`config.mk`:
```
export PLATFORM = asap7
export DESIGN_NAME = muldiv_unit
export DESIGN_NICKNAME = d
export VERILOG_FILES = /design/src/rtl/muldiv_unit.sv
export SDC_FILE = /design/constraint.sdc
export NUM_CORES = 2
export LEC_CHECK = 0
export ABC_AREA = 0
export BUFFER_PORTS_ARGS = -buffer_cell BUFx2_ASAP7_75t_R
export CAP_MARGIN = 20
export CELL_PAD_IN_SITES_DETAIL_PLACEMENT = 0
export CELL_PAD_IN_SITES_GLOBAL_PLACEMENT = 2
export CORE_MARGIN = 1.2
export CORE_UTILIZATION = 38
export CORNER = BC
export CTS_CLUSTER_DIAMETER = 50
export DETAILED_ROUTE_END_ITERATION = 12
export GPL_TIMING_DRIVEN = 0
export HOLD_SLACK_MARGIN = 10.0
export PLACE_DENSITY_LB_ADDON = 0.1
export SLEW_MARGIN = 20
export SYNTH_ARGS = -nofsm -noshare
export SYNTH_HDL_FRONTEND = slang
export SYNTH_SLANG_ARGS = --single-unit
```
`constraint.sdc`:
```
# times in ps, capacitances in fF
create_clock -name clk -period 1030 [get_ports clk]
set_input_delay 103 -clock clk [delete_from_list [all_inputs] [get_ports clk]]
set_output_delay 103 -clock clk [all_outputs]
set_load 3 [all_outputs]
```
`src/rtl/muldiv_unit.sv`:
```
// rtl/muldiv_unit.sv - multi-cycle MIPS multiply/divide unit owning HI/LO
module muldiv_unit #(
    parameter int MUL_LAT = 3
) (
    input  logic        clk,
    input  logic        rst_n,
    input  logic        start,
    input  logic [1:0]  op,
    input  logic [31:0] rs_val,
    input  logic [31:0] rt_val,
    input  logic        cancel,
    input  logic        hi_we,
    input  logic        lo_we,
    input  logic [31:0] wdata,
    output logic        busy,
    output logic        done,
    output logic [31:0] hi,
    output logic [31:0] lo
);

    typedef enum logic [1:0] {
        S_IDLE = 2'd0,
        S_MUL  = 2'd1,
        S_DIV  = 2'd2,
        S_FIX  = 2'd3
    } state_t;

    state_t      state, state_nxt;
    logic [4:0]  cnt;
    logic [31:0] a_reg;      // raw rs operand (multiplicand, or dividend for div-by-zero)
    logic [31:0] b_reg;      // raw multiplier, or divisor magnitude
    logic [31:0] quo;        // dividend magnitude shifting out, quotient shifting in
    logic [31:0] rem;        // partial remainder (always below the divisor)
    logic        uns_reg;
    logic        neg_q;
    logic        neg_r;

    logic        accept;
    logic        mul_commit;
    logic        div_commit;
    logic        cnt_zero;

    logic [63:0] mul_a, mul_b, product;
    logic [32:0] rem_shift;
    logic        rem_ge;
    logic [31:0] rem_sub;
    logic [31:0] q_fix, r_fix;
    logic        div_zero;

    assign busy     = (state != S_IDLE);
    assign cnt_zero = (cnt == 5'd0);

    // Product is formed from the latched operands; the counter only models latency.
    assign mul_a   = uns_reg ? {32'd0, a_reg} : {{32{a_reg[31]}}, a_reg};
    assign mul_b   = uns_reg ? {32'd0, b_reg} : {{32{b_reg[31]}}, b_reg};
    assign product = mul_a * mul_b;

    // One restoring step: shift in the next dividend bit and try the subtraction.
    // When the 33-bit compare succeeds the difference is below the divisor, so
    // a 32-bit subtract is exact.
    assign rem_shift = {rem, quo[31]};
    assign rem_ge    = (rem_shift >= {1'b0, b_reg});
    assign rem_sub   = rem_shift[31:0] - b_reg;

    // Sign fix-up and divide-by-zero override applied on the FIX cycle.
    assign q_fix    = neg_q ? (~quo + 32'd1) : quo;
    assign r_fix    = neg_r ? (~rem + 32'd1) : rem;
    assign div_zero = (b_reg == 32'd0);

    // State register.
    always_ff @(posedge clk or negedge rst_n) begin
        if (!rst_n) begin
            state <= S_IDLE;
        end else begin
            state <= state_nxt;
        end
    end

    // Next-state and commit decode; cancel outranks any commit in the same cycle.
    always_comb begin
        state_nxt  = state;
        accept     = 1'b0;
        mul_commit = 1'b0;
        div_commit = 1'b0;
        case (state)
            S_IDLE: begin
                if (start) begin
                    accept    = 1'b1;
                    state_nxt = op[1] ? S_DIV : S_MUL;
                end
            end
            S_MUL: begin
                if (cancel) begin
                    state_nxt = S_IDLE;
                end else if (cnt_zero) begin
                    mul_commit = 1'b1;
                    state_nxt  = S_IDLE;
                end
            end
            S_DIV: begin
                if (cancel) begin
                    state_nxt = S_IDLE;
                end else if (cnt_zero) begin
                    state_nxt = S_FIX;
                end
            end
            S_FIX: begin
                if (!cancel) begin
                    div_commit = 1'b1;
                end
                state_nxt = S_IDLE;
            end
            default: state_nxt = S_IDLE;
        endcase
    end

    // Operand latches, latency counter and divider iteration.
    always_ff @(posedge clk or negedge rst_n) begin
        if (!rst_n) begin
            cnt     <= 5'd0;
            a_reg   <= 32'd0;
            b_reg   <= 32'd0;
            quo     <= 32'd0;
            rem     <= 32'd0;
            uns_reg <= 1'b0;
            neg_q   <= 1'b0;
            neg_r   <= 1'b0;
        end else if (accept) begin
            a_reg   <= rs_val;
            uns_reg <= op[0];
            rem     <= 32'd0;
            if (op[1]) begin
                cnt   <= 5'd31;
                b_reg <= (op[0] || !rt_val[31]) ? rt_val : (~rt_val + 32'd1);
                quo   <= (op[0] || !rs_val[31]) ? rs_val : (~rs_val + 32'd1);
                neg_q <= !op[0] && (rs_val[31] ^ rt_val[31]);
                neg_r <= !op[0] && rs_val[31];
            end else begin
                cnt   <= 5'(MUL_LAT - 1);
                b_reg <= rt_val;
                quo   <= 32'd0;
                neg_q <= 1'b0;
                neg_r <= 1'b0;
            end
        end else if (state == S_MUL) begin
            if (!cnt_zero) begin
                cnt <= cnt - 5'd1;
            end
        end else if (state == S_DIV) begin
            rem <= rem_ge ? rem_sub : rem_shift[31:0];
            quo <= {quo[30:0], rem_ge};
            cnt <= cnt - 5'd1;
        end
    end

    // HI/LO: commits from the datapath, or MTHI/MTLO writes while idle.
    always_ff @(posedge clk or negedge rst_n) begin
        if (!rst_n) begin
            hi <= 32'd0;
            lo <= 32'd0;
        end else if (mul_commit) begin
            hi <= product[63:32];
            lo <= product[31:0];
        end else if (div_commit) begin
            hi <= div_zero ? a_reg : r_fix;
            lo <= div_zero ? 32'hFFFF_FFFF : q_fix;
        end else if (state == S_IDLE) begin
            if (hi_we) begin
                hi <= wdata;
            end
            if (lo_we) begin
                lo <= wdata;
            end
        end
    end

    // Completion pulse in the cycle after the commit edge.
    always_ff @(posedge clk or negedge rst_n) begin
        if (!rst_n) begin
            done <= 1'b0;
        end else begin
            done <= mul_commit || div_commit;
        end
    end

endmodule

```
`asap7_excerpts/config.mk`:
```
# Some lines of asap7/config.mk
# The design's config.mk overrides what is set with ?=.
export DONT_USE_CELLS          = *x1p*_ASAP7* *xp*_ASAP7*
export DONT_USE_CELLS          += SDF* ICG*
export IO_PLACER_H             ?= M4
export IO_PLACER_V             ?= M5
export MIN_ROUTING_LAYER       ?= M2
export MIN_CLK_ROUTING_LAYER   ?= M4
export MAX_ROUTING_LAYER       ?= M7
```
`asap7_excerpts/tech.lef`:
```
# Some lines of asap7/lef/asap7_tech_1x_201209.lef
LAYER M1
  TYPE ROUTING ;
  DIRECTION VERTICAL ;
  PITCH 0.036 ;
  WIDTH 0.018 ;
END M1
LAYER M2
  TYPE ROUTING ;
  DIRECTION HORIZONTAL ;
  WIDTH 0.018 ;
  PITCH 0.045 0.036 ;
END M2
LAYER M3
  TYPE ROUTING ;
  DIRECTION VERTICAL ;
  PITCH 0.036 ;
  WIDTH 0.018 ;
END M3
LAYER M4
  TYPE ROUTING ;
  DIRECTION HORIZONTAL ;
  PITCH 0.048 ;
  WIDTH 0.024 ;
END M4
LAYER M5
  TYPE ROUTING ;
  DIRECTION VERTICAL ;
  PITCH 0.048 ;
  WIDTH 0.024 ;
END M5
LAYER M6
  TYPE ROUTING ;
  DIRECTION HORIZONTAL ;
  PITCH 0.064 ;
  WIDTH 0.032 ;
END M6
LAYER M7
  TYPE ROUTING ;
  DIRECTION VERTICAL ;
  PITCH 0.064 ;
  WIDTH 0.032 ;
  TYPE ROUTING ;
  DIRECTION VERTICAL ;
END M7
# Some lines of asap7/lef/asap7sc7p5t_28_R_1x_220121a.lef
SITE asap7sc7p5t
  CLASS CORE ;
  SIZE 0.054 BY 0.270 ;
END asap7sc7p5t
```
`asap7_excerpts/setRC.tcl`:
```
# Some lines of asap7/setRC.tcl
# kohm/um and fF/um, for estimates until the routed wires are extracted.
set_layer_rc -layer M2 -resistance 4.62311E-02 -capacitance 1.84542E-01
set_layer_rc -layer M3 -resistance 3.63251E-02 -capacitance 1.53955E-01
set_layer_rc -layer M4 -resistance 2.03083E-02 -capacitance 1.89434E-01
set_layer_rc -layer M5 -resistance 1.93005E-02 -capacitance 1.71593E-01
set_layer_rc -layer M6 -resistance 1.18619E-02 -capacitance 1.76146E-01
set_layer_rc -layer M7 -resistance 1.25311E-02 -capacitance 1.47030E-01
set_wire_rc -signal -resistance 3.23151E-02 -capacitance 1.73323E-01
set_wire_rc -clock -resistance 5.13971E-02 -capacitance 1.44549E-01
```
`asap7_excerpts/cells.lib`:
```
/* Excerpt of the cell library that the flow read, with its values unchanged. It holds, for a
   selection of cell families, the type with the most instances after synthesis. It also covers part
   of the worst setup path after layout. Some of that path's arcs have their delay table, with only
   the index points near the path's slews and loads. Where several tables fit an arc's edges, the
   slowest sets its delay; tables that set no delay on this path are left out. Units and nominal
   conditions, the same in each file, are given once. Everything else is left out. */
/* asap7/lib/NLDM/asap7sc7p5t_AO_RVT_FF_nldm_211120.lib.gz */
library (asap7sc7p5t_AO_RVT_FF_nldm_211120) {
  delay_model : table_lookup;
  capacitive_load_unit (1,ff);
  leakage_power_unit : "1pW";
  time_unit : "1ps";
  voltage_unit : "1V";
  nom_temperature : 0;
  nom_voltage : 0.77;
  operating_conditions (PVT_0P77V_0C) {
    process : 1;
    temperature : 0;
    voltage : 0.77;
  }
  lu_table_template (delay_template_7x7_x1) {
    variable_1 : input_net_transition;
    variable_2 : total_output_net_capacitance;
  }
  cell (AO221x1_ASAP7_75t_R) {
    area : 0.1458;
    pin (Y) {
      direction : output;
      function : "(A1 * A2) + (B1 * B2) + (C)";
      max_capacitance : 46.08;
      timing () {
        related_pin : "B1";
        timing_sense : positive_unate;
        timing_type : combinational;
        when : "(A1 * !A2 * B2 * !C)";
        cell_rise (delay_template_7x7_x1) {
          index_1 ("5, 10, 20, 40");
          index_2 ("0.72, 1.44, 2.88, 5.76");
          values ( \
            "16.9394, 19.5447, 24.0049, 31.9737", \
            "18.2913, 20.8882, 25.3343, 33.3167", \
            "21.0983, 23.6875, 28.1323, 36.1227", \
            "25.1362, 27.7753, 32.3348, 40.4466" \
          );
        }
      }
    }
    pin (A1) {
      direction : input;
      capacitance : 0.524398;
      rise_capacitance : 0.51688;
      fall_capacitance : 0.524398;
    }
    pin (A2) {
      direction : input;
      capacitance : 0.490212;
      rise_capacitance : 0.487368;
      fall_capacitance : 0.490212;
    }
    pin (B1) {
      direction : input;
      capacitance : 0.570435;
      rise_capacitance : 0.570421;
      fall_capacitance : 0.570435;
    }
    pin (B2) {
      direction : input;
      capacitance : 0.537586;
      rise_capacitance : 0.537586;
      fall_capacitance : 0.532511;
    }
    pin (C) {
      direction : input;
      capacitance : 0.534412;
      rise_capacitance : 0.526688;
      fall_capacitance : 0.534412;
    }
  }
}
/* asap7/lib/NLDM/asap7sc7p5t_INVBUF_RVT_FF_nldm_220122.lib.gz */
library (asap7sc7p5t_INVBUF_RVT_FF_nldm_211120) {
  lu_table_template (delay_template_7x7_x1) {
    variable_1 : input_net_transition;
    variable_2 : total_output_net_capacitance;
  }
  cell (BUFx2_ASAP7_75t_R) {
    area : 0.0729;
    leakage_power () {
      value : 86.9786;
    }
    pin (Y) {
      direction : output;
      function : "A";
      max_capacitance : 92.16;
    }
    pin (A) {
      direction : input;
      capacitance : 0.577042;
      rise_capacitance : 0.577042;
      fall_capacitance : 0.576706;
    }
  }
  cell (BUFx3_ASAP7_75t_R) {
    area : 0.08748;
    pin (Y) {
      direction : output;
      function : "A";
      max_capacitance : 92.16;
      timing () {
        related_pin : "A";
        timing_sense : positive_unate;
        timing_type : combinational;
        cell_fall (delay_template_7x7_x1) {
          index_1 ("10, 20, 40");
          index_2 ("1.44, 2.88, 5.76, 11.52, 23.04, 46.08");
          values ( \
            "13.7892, 15.4008, 18.1104, 22.91, 31.9999, 49.9048", \
            "16.8735, 18.4813, 21.196, 26.0084, 35.091, 52.977", \
            "21.4569, 23.1935, 26.0286, 30.9357, 40.0614, 57.9568" \
          );
        }
      }
    }
    pin (A) {
      direction : input;
      capacitance : 0.693513;
      rise_capacitance : 0.693366;
      fall_capacitance : 0.693513;
    }
  }
  cell (INVx1_ASAP7_75t_R) {
    area : 0.04374;
    leakage_power () {
      value : 32.6162;
    }
    pin (Y) {
      direction : output;
      function : "!A";
      max_capacitance : 46.08;
    }
    pin (A) {
      direction : input;
      capacitance : 0.683716;
      rise_capacitance : 0.683678;
      fall_capacitance : 0.683716;
    }
  }
}
/* asap7/lib/NLDM/asap7sc7p5t_SIMPLE_RVT_FF_nldm_211120.lib.gz */
library (asap7sc7p5t_SIMPLE_RVT_FF_nldm_250407) {
  lu_table_template (delay_template_7x7) {
    variable_1 : input_net_transition;
    variable_2 : total_output_net_capacitance;
  }
  cell (AND3x1_ASAP7_75t_R) {
    area : 0.08748;
    pin (Y) {
      direction : output;
      function : "(A * B * C)";
      max_capacitance : 46.08;
      timing () {
        related_pin : "C";
        timing_sense : positive_unate;
        timing_type : combinational;
        cell_rise (delay_template_7x7) {
          index_1 ("40, 80");
          index_2 ("1.44, 2.88, 5.76");
          values ( \
            "23.4116, 27.9541, 36.0842", \
            "26.1564, 30.7353, 38.9204" \
          );
        }
      }
    }
    pin (A) {
      direction : input;
      capacitance : 0.653322;
      rise_capacitance : 0.652422;
      fall_capacitance : 0.653322;
    }
    pin (B) {
      direction : input;
      capacitance : 0.612447;
      rise_capacitance : 0.612447;
      fall_capacitance : 0.601276;
    }
    pin (C) {
      direction : input;
      capacitance : 0.645417;
      rise_capacitance : 0.645417;
      fall_capacitance : 0.633478;
    }
  }
  cell (FAx1_ASAP7_75t_R) {
    area : 0.20412;
    cell_leakage_power : 145.43;
    leakage_power () {
      value : 145.43;
    }
    pin (CON) {
      direction : output;
      function : "(!A * !B) + (!A * !CI) + (!B * !CI)";
      max_capacitance : 46.08;
    }
    pin (SN) {
      direction : output;
      function : "(A * B * !CI) + (A * !B * CI) + (!A * B * CI) + (!A * !B * !CI)";
      max_capacitance : 46.08;
      timing () {
        related_pin : "A";
        timing_sense : non_unate;
        timing_type : combinational;
        cell_fall (delay_template_7x7) {
          index_1 ("10, 20, 40, 80");
          index_2 ("1.44, 2.88, 5.76");
          values ( \
            "37.3191, 55.275, 90.941", \
            "39.719, 57.7367, 93.4378", \
            "43.9708, 62.355, 98.2969", \
            "51.1259, 70.4789, 107.418" \
          );
        }
      }
    }
    pin (A) {
      direction : input;
      capacitance : 2.04328;
      rise_capacitance : 2.04328;
      fall_capacitance : 2.0414;
    }
    pin (B) {
      direction : input;
      capacitance : 2.24198;
      rise_capacitance : 2.23871;
      fall_capacitance : 2.24198;
    }
    pin (CI) {
      direction : input;
      capacitance : 1.65129;
      rise_capacitance : 1.64904;
      fall_capacitance : 1.65129;
    }
  }
  cell (NOR2x1_ASAP7_75t_R) {
    area : 0.08748;
    cell_leakage_power : 45.8729;
    leakage_power () {
      value : 45.8729;
    }
    pin (Y) {
      direction : output;
      function : "(!A * !B)";
      max_capacitance : 46.08;
    }
    pin (A) {
      direction : input;
      capacitance : 1.08944;
      rise_capacitance : 1.05275;
      fall_capacitance : 1.08944;
    }
    pin (B) {
      direction : input;
      capacitance : 1.10419;
      rise_capacitance : 1.10419;
      fall_capacitance : 1.10223;
    }
  }
  cell (XNOR2x2_ASAP7_75t_R) {
    area : 0.16038;
    cell_leakage_power : 154.365;
    leakage_power () {
      value : 154.365;
    }
    pin (Y) {
      direction : output;
      function : "(A * B) + (!A * !B)";
      max_capacitance : 92.16;
    }
    pin (A) {
      direction : input;
      capacitance : 1.08224;
      rise_capacitance : 1.07583;
      fall_capacitance : 1.08224;
    }
    pin (B) {
      direction : input;
      capacitance : 1.01434;
      rise_capacitance : 1.01434;
      fall_capacitance : 0.918217;
    }
  }
  cell (XOR2x2_ASAP7_75t_R) {
    area : 0.16038;
    pin (Y) {
      direction : output;
      function : "(A * !B) + (!A * B)";
      max_capacitance : 92.16;
      timing () {
        related_pin : "B";
        timing_sense : non_unate;
        timing_type : combinational;
        cell_rise (delay_template_7x7) {
          index_1 ("10, 20, 40, 80, 160");
          index_2 ("2.88, 5.76");
          values ( \
            "28.0178, 32.4869", \
            "30.9757, 35.4471", \
            "35.3928, 39.8584", \
            "41.8523, 46.3264", \
            "51.403, 55.8866" \
          );
        }
      }
    }
    pin (A) {
      direction : input;
      capacitance : 0.995826;
      rise_capacitance : 0.918719;
      fall_capacitance : 0.995826;
    }
    pin (B) {
      direction : input;
      capacitance : 1.08174;
      rise_capacitance : 1.08174;
      fall_capacitance : 1.0752;
    }
  }
}
```
After elaboration in Yosys (flattened, before gate mapping)
Index checks and enable logic that the tools add are counted.
Storage, ports and cells
  bits of input ports: 104
  output and inout port bits: 66
  register bits: 203
Cells by class
  bitwise operators: 5
  reduce and logical (&&, ||, !) cells: 22
  muxes and demuxes: 46
  $lt $le $gt $ge: 1
  add/sub/neg operators: 6
  multiply operators: 1
  eq/ne operators: 8
Operators with widths (count)
  32-bit 2-to-1 mux: 23
  32-bit by 1-bit adder with 32-bit output, second input constant: 4
  64-bit 2-to-1 mux: 2
  32-bit NOT: 4
  64-bit by 64-bit multiplier with 64-bit output: 1
  33-bit by 32-bit greater-or-equal comparator with 1-bit output: 1
  32-bit logical NOT: 1
  32-bit subtractor: 1
  5-bit 2-to-1 mux: 5
  2-bit 2-to-1 mux: 6
  3-bit nonzero test: 4
  1-bit 2-to-1 mux: 9
  3-bit != test, second input constant: 3
  2-bit one-hot mux with 4 select lines: 1
  2-bit AND reduction: 4
  5-bit logical NOT: 1
  5-bit by 1-bit subtractor with 5-bit output, second input constant: 1
  2-bit equality test, second input constant: 2
  2-bit != test, second input constant: 2
  2-bit nonzero test: 2
  1-bit logical NOT: 3
  1-bit logical OR: 3
  3-bit AND reduction: 1
  2-bit by 1-bit equality test with 1-bit output, second input constant: 1
  other kinds (3): 4

Longest topological paths before layout
  word-level depth: 6
  depth in mapped cells: 39

Worst setup path before layout
OpenSTA, ideal clock, no wires.
  path type: reg-to-reg
  from: reg uns_reg
  to: reg hi[31]
  setup slack: -16.0 ps
  path buffers: 5
  period minus slack after synthesis: 1046.0 ps
  cell stages (with the launch flop): 34
  arrival time: 1031.3 ps
  library setup time: 14.7 ps
  data required time: 1015.3 ps
  path through: DFFASRHQNx1 -> INVx1 -> BUFx2 -> BUFx2 -> BUFx2 -> BUFx2 -> BUFx2 -> OR3x1 -> FAx1 -> XNOR2x2 -> XNOR2x2 -> FAx1 -> FAx1 -> FAx1 -> MAJx2 -> OA22x2 -> XNOR2x2 -> FAx1 -> FAx1 -> FAx1 -> FAx1 -> XNOR2x2 -> XNOR2x2 -> XNOR2x2 -> XNOR2x2 -> XNOR2x2 -> XNOR2x2 -> XNOR2x2 -> XNOR2x2 -> XNOR2x2 -> XNOR2x2 -> XNOR2x2 -> XNOR2x2 -> OA21x2
Between the ends
  word-level cells in the longest chain between the ends: 3
Ends and longest elaborated chain
  from (decl): line 34  | logic uns_reg;
  from (signal assigned): line 130  | uns_reg <= op[0];
  64-bit 2-to-1 mux, on equally long branches: line 54, 55
  64-bit by 64-bit multiplier with 64-bit output *: line 56  | assign product = mul_a * mul_b;
  32-bit 2-to-1 mux *: line 161  | end else if (mul_commit) begin
  to (signal assigned): line 162  | hi <= product[63:32];
  to (signal assigned): line 165  | hi <= div_zero ? a_reg : r_fix;
  to (signal assigned): line 169  | hi <= wdata;
  to (decl): line 17  | output logic [31:0] hi,
Mark *: on every way between the ends. The rest lies on a longest branch, timed or not.
A chain may end at the register's enable or synchronous reset.

Final worst setup path
  from: reg a_reg[2]
  to: reg hi[26]
Between the ends
  word-level cells in the longest chain between the ends: 3
Ends and longest elaborated chain
  from (decl): line 30  | logic [31:0] a_reg;
  from (signal assigned): line 129  | a_reg <= rs_val;
  64-bit 2-to-1 mux: line 54  | assign mul_a = uns_reg ? {32'd0, a_reg} : {{32{a_reg[31]}}, a_reg};
  64-bit by 64-bit multiplier with 64-bit output: line 56
  32-bit 2-to-1 mux: line 161
Every way passes these cells.

Cells and area after synthesis, for the excerpt's cell types
Cells by type
  INVx1: count 2286, area 99.990 µm²
  FAx1: count 1210, area 246.985 µm²
  NOR2x1: count 1075, area 94.041 µm²
  XNOR2x2: count 602, area 96.549 µm²
  BUFx2: count 438, area 31.930 µm²
  XOR2x2: count 277, area 44.425 µm²
  AND3x1: count 145, area 12.685 µm²
  AO221x1: count 24, area 3.499 µm²
  BUFx3: count 3, area 0.262 µm²
  types not in the excerpt (38): count 2121, area 273.929 µm²
  total: count 8181, area 904.295 µm²

Slew, load and delay along the final worst setup path
Loads are pin plus wire capacitance. Wire resistance can move a delay away from a plain table lookup.
Start of the path
  path type: reg-to-reg
  launch clock arrival: 62.4 ps
Arcs
  DFFASRHQNx1: arc CLK->QN, edges rise->fall, input wire delay 0.0 ps, slew at the input 15.0 ps, fanout 1, load capacitance 1.41 fF, arc delay 43.1 ps
  BUFx3: arc A->Y, edges fall->fall, input wire delay 0.2 ps, slew at the input 18.9 ps, fanout 10, load capacitance 13.21 fF, arc delay 25.7 ps
  BUFx2: arc A->Y, edges fall->fall, input wire delay 2.4 ps, slew at the input 28.0 ps, fanout 10, load capacitance 17.64 fF, arc delay 37.1 ps
  INVx1: arc A->Y, edges fall->rise, input wire delay 5.8 ps, slew at the input 54.2 ps, fanout 4, load capacitance 11.48 fF, arc delay 49.3 ps
  AND3x1: arc C->Y, edges rise->rise, input wire delay 1.9 ps, slew at the input 79.5 ps, fanout 1, load capacitance 4.14 fF, arc delay 33.7 ps
  FAx1: arc B->SN, edges rise->fall, input wire delay 1.5 ps, slew at the input 31.4 ps, fanout 1, load capacitance 0.78 fF, arc delay 34.2 ps
  BUFx3: arc A->Y, edges fall->fall, input wire delay 0.1 ps, slew at the input 28.7 ps, fanout 2, load capacitance 4.35 fF, arc delay 21.4 ps
  INVx1: arc A->Y, edges fall->rise, input wire delay 1.5 ps, slew at the input 12.9 ps, fanout 4, load capacitance 5.21 fF, arc delay 19.5 ps
  XNOR2x2: arc A->Y, edges rise->rise, input wire delay 0.7 ps, slew at the input 34.5 ps, fanout 6, load capacitance 8.49 fF, arc delay 35.3 ps
  XNOR2x2: arc B->Y, edges rise->fall, input wire delay 0.8 ps, slew at the input 31.9 ps, fanout 4, load capacitance 4.94 fF, arc delay 34.2 ps
  OR2x2: arc B->Y, edges fall->fall, input wire delay 1.2 ps, slew at the input 19.7 ps, fanout 1, load capacitance 0.59 fF, arc delay 19.2 ps
  BUFx2: arc A->Y, edges fall->fall, input wire delay 0.0 ps, slew at the input 6.7 ps, fanout 2, load capacitance 8.02 fF, arc delay 22.0 ps
  [8 not listed]
  FAx1: arc B->SN, edges rise->fall, input wire delay 0.2 ps, slew at the input 19.6 ps, fanout 1, load capacitance 0.93 fF, arc delay 32.8 ps
  INVx1: arc A->Y, edges fall->rise, input wire delay 0.1 ps, slew at the input 22.9 ps, fanout 1, load capacitance 4.25 fF, arc delay 19.9 ps
  FAx1: arc A->SN, edges rise->fall, input wire delay 1.7 ps, slew at the input 31.4 ps, fanout 4, load capacitance 4.80 fF, arc delay 82.7 ps
  XOR2x2: arc B->Y, edges fall->rise, input wire delay 0.6 ps, slew at the input 104.4 ps, fanout 4, load capacitance 5.27 fF, arc delay 48.0 ps
  AND3x1: arc B->Y, edges rise->rise, input wire delay 0.4 ps, slew at the input 22.4 ps, fanout 2, load capacitance 1.99 fF, arc delay 24.1 ps
  AND4x1: arc A->Y, edges rise->rise, input wire delay 0.4 ps, slew at the input 16.9 ps, fanout 1, load capacitance 0.74 fF, arc delay 22.1 ps
  AO21x1: arc A2->Y, edges rise->rise, input wire delay 0.1 ps, slew at the input 10.4 ps, fanout 3, load capacitance 5.62 fF, arc delay 26.1 ps
  AO221x1: arc B1->Y, edges rise->rise, input wire delay 3.2 ps, slew at the input 40.0 ps, fanout 2, load capacitance 3.09 fF, arc delay 32.7 ps
  AO21x1: arc A2->Y, edges rise->rise, input wire delay 0.6 ps, slew at the input 23.8 ps, fanout 3, load capacitance 3.31 fF, arc delay 23.7 ps
  AO21x1: arc A2->Y, edges rise->rise, input wire delay 0.6 ps, slew at the input 23.6 ps, fanout 1, load capacitance 1.18 fF, arc delay 17.9 ps
  XOR2x2: arc B->Y, edges rise->rise, input wire delay 0.1 ps, slew at the input 10.7 ps, fanout 1, load capacitance 2.99 fF, arc delay 28.2 ps
  AO221x1: arc B1->Y, edges rise->rise, input wire delay 0.7 ps, slew at the input 14.0 ps, fanout 1, load capacitance 0.68 fF, arc delay 19.3 ps
At the end point
  arrival time: 1064.0 ps
  data required time: 1077.2 ps
  setup slack: 13.1 ps

==> impl_metrics.yaml <==
logic_synthesis:
  syn_area_sq_um: 904
  syn_area_per_cell_sq_um: 0.111
  synth_top_flop_cell: "DFFASRHQNx1"
  synthArstFlopShare_pct: 100
  synth_top_cell_by_area: "FAx1"
  synth_cell_types: 47
  yosys-top-cells-count: "INVx1, FAx1, NOR2x1"
  ys_seq_elements: 203
  ys_warn_count: 1
  synth.area.top_cells: "FAx1, INVx1, XNOR2x2"
  netlist.area_leader.share_pct: 27.3
  yosysMostFrequentCell: "INVx1"
  yosysSeqAreaShare_pct: 8.51
  synthCells: 8181
clock_network:
  path_clk_slew_ps: 15
  clk_path_buf_depth: 3
  cts_hold_buf: 0
  cts.sinks: 203
  clkLatencyLatePin_ps: 65
  cts_buffers: 15
  h-tree-depth: 1
  ctsRootBufferMaster: "BUFx16f"
  cts_tree: "done"
placement:
  pre_cts_ws_ps: -199
  place_congestion: 0.649
  portBuffers: 168
  placedCellCount: 9006
  place_hpwl_microns: 30000
  postPlaceCellArea_sq_um: 940
floorplan:
  dieArea_sq_um: 2620
  rows: 180
  dieHeight_microns: 51.2
  core_area_sq_um: 2370
  ios: 170
  initial_core_util_pct: 38.2
  die_x_microns: 51.2
critical_path:
  slowest_stage: "FAx1"
  timing.rr.end: "hi[26]"
  reg2reg_depth: 31
  crit_fanout: 10
  critPathBufInv: 9
  slowest_delay_ps: 83
  required_ps: 1077
  start_kind: "flip-flop"
  critical_path.top_delay_family: "adder cells"
  cpMostUsedCell: "FAx1"
  crit_arrival_ps: 1064
  critPathKind: "reg -> reg"
  r2r_slack_ps: 13
  timing.rr.start: "a_reg[2]"
  end_kind: "flip-flop"
drt:
  dr.pass1.iters: 4
  dr.first_iter.drc_count: 1314
  drc: 0
  routed-via-count: 71280
  drt-total-wl_microns: 34900
  viasPerCell: 7.83
  ant_nets: 0
  wl_per_cell_microns: 3.83
layout:
  fin_nets: 9959
  final_layout_size_suffix_gt1_share_pct: 30.1
  synthToLayoutAreaGrowth_pct: 5.61
  stdcell_area_sq_um: 955
  seqCellArea_sq_um: 77.0
  final_cells: 9104
  fillerInstances: 13362
  multi_input_area_sq_um: 694
  antenna_cells: 0
sta:
  max-slew-margin-rel_pct: 34.8
  setup_ws_ps: 13.1
  worst_hold_slack_ps: 29.8
  hold_viol_final: 0
  finalMaxSlewViolations: 0
  final-setup-viol-count: 0
  worst_pin_slew_ps: 209
  finalCritPeriodShare_pct: 98.7
  fin_crit_ps: 1017
  skew_ps: 10.8
  fmax_mhz: 983
  rsz0062_at_grt: "yes"
global_route:
  grt_pass1_wl_microns: 47100
  grt_max_degree: 67
  overflow: 0
  grt_usage_pct: 15.7
  grt_pass1_vias: 62047
job:
  drv_cap: 0
hold_path:
  hp-class: "in -> async"
run_status:
  outcome: "finished, final reports clean"
-- routing by layer --
metal	routed length [microns]	GRT usage, %
M7	6	0
M6	3	0
M5	621	1.68
M4	3630	4.51
M3	17700	33.3
M2	13000	36.7
-- repair_timing --
item,CTS,global route
pin swaps,47,29
gates resized for setup,14,24
setup buffers,55,24
gates cloned,0,1
endpoints found under the setup margin,26,15
-- placed cells by master (no fill, tap or decap), types with 140 or more instances in the layout --
cell / synthesis / layout
OR3x1: 149 / 149
XOR2x2: 277 / 277
FAx1: 1210 / 1210
NAND2x1: 142 / 140
TIEHIx1: 1 / 203
NOR2x1: 1075 / 1075
OR2x2: 218 / 218
XNOR2x2: 602 / 602
AND2x2: 213 / 213
MAJx2: 244 / 244
BUFx2: 438 / 580
OA21x2: 195 / 195
DFFASRHQNx1: 203 / 203
AO21x1: 304 / 304
INVx1: 2286 / 2277
AND3x1: 145 / 145
-- cell type report --
cell class | instances | area share, %
multi-input cells | 5243 | 72.7
inverters | 2286 | 10.5
flip-flops and latches | 203 | 8.06
plain buffers | 442 | 3.50
repair buffers | 251 | 2.16
well taps | 451 | 1.38
tie cells | 203 | 0.930
clock buffers | 19 | 0.713
clock inverters | 6 | 0.0931
-- cell families (layout without fill, tap and decap cells) --
kind of cell               after synthesis  after routing  synth area share, %
buffers and inverters                 2735           3004                 14.8
and+or+nand+nor                       2028           2029                 19.9
adders and majority gates             1454           1454                 30.9
AOI/OAI and AO/OA                      881            881                 10.4
xor gates and xnor gates               879            879                 15.6
DFF                                    203            203                 8.51
other                                    1            203              0.00484
-- worst max path at each step --
| stage | startpoint | endpoint | slack, ps | depth (start not counted) |
|---|---|---|---|---|
| floorplan | uns_reg | hi[31] | 3 | 33 |
| global placement | uns_reg | hi[29] | -204 | 35 |
| detailed placement | uns_reg | hi[29] | -199 | 35 |
| CTS | b_reg[31] | hi[31] | 0.05 | 32 |
| global route | b_reg[2] | hi[26] | -4 | 35 |
| finish | a_reg[2] | hi[26] | 13 | 31 |
-- stage by stage --
| stage | setup TNS, ps | utilization [%] |
|---|---|---|
| 3_5_place_dp | -3115 | 39.7 |
| 2_1_floorplan | 0 | - |
| 6_report | 0 | 40.3 |
| 4_1_cts | 0 | 40.2 |
| 3_3_place_gp | -3289 | 39.7 |
| 5_1_grt | -9.88 | 40.3 |
Power is left out: the tool's default activity adds up to more than one toggle a clock period on the data nets, which glitch-free logic cannot reach.
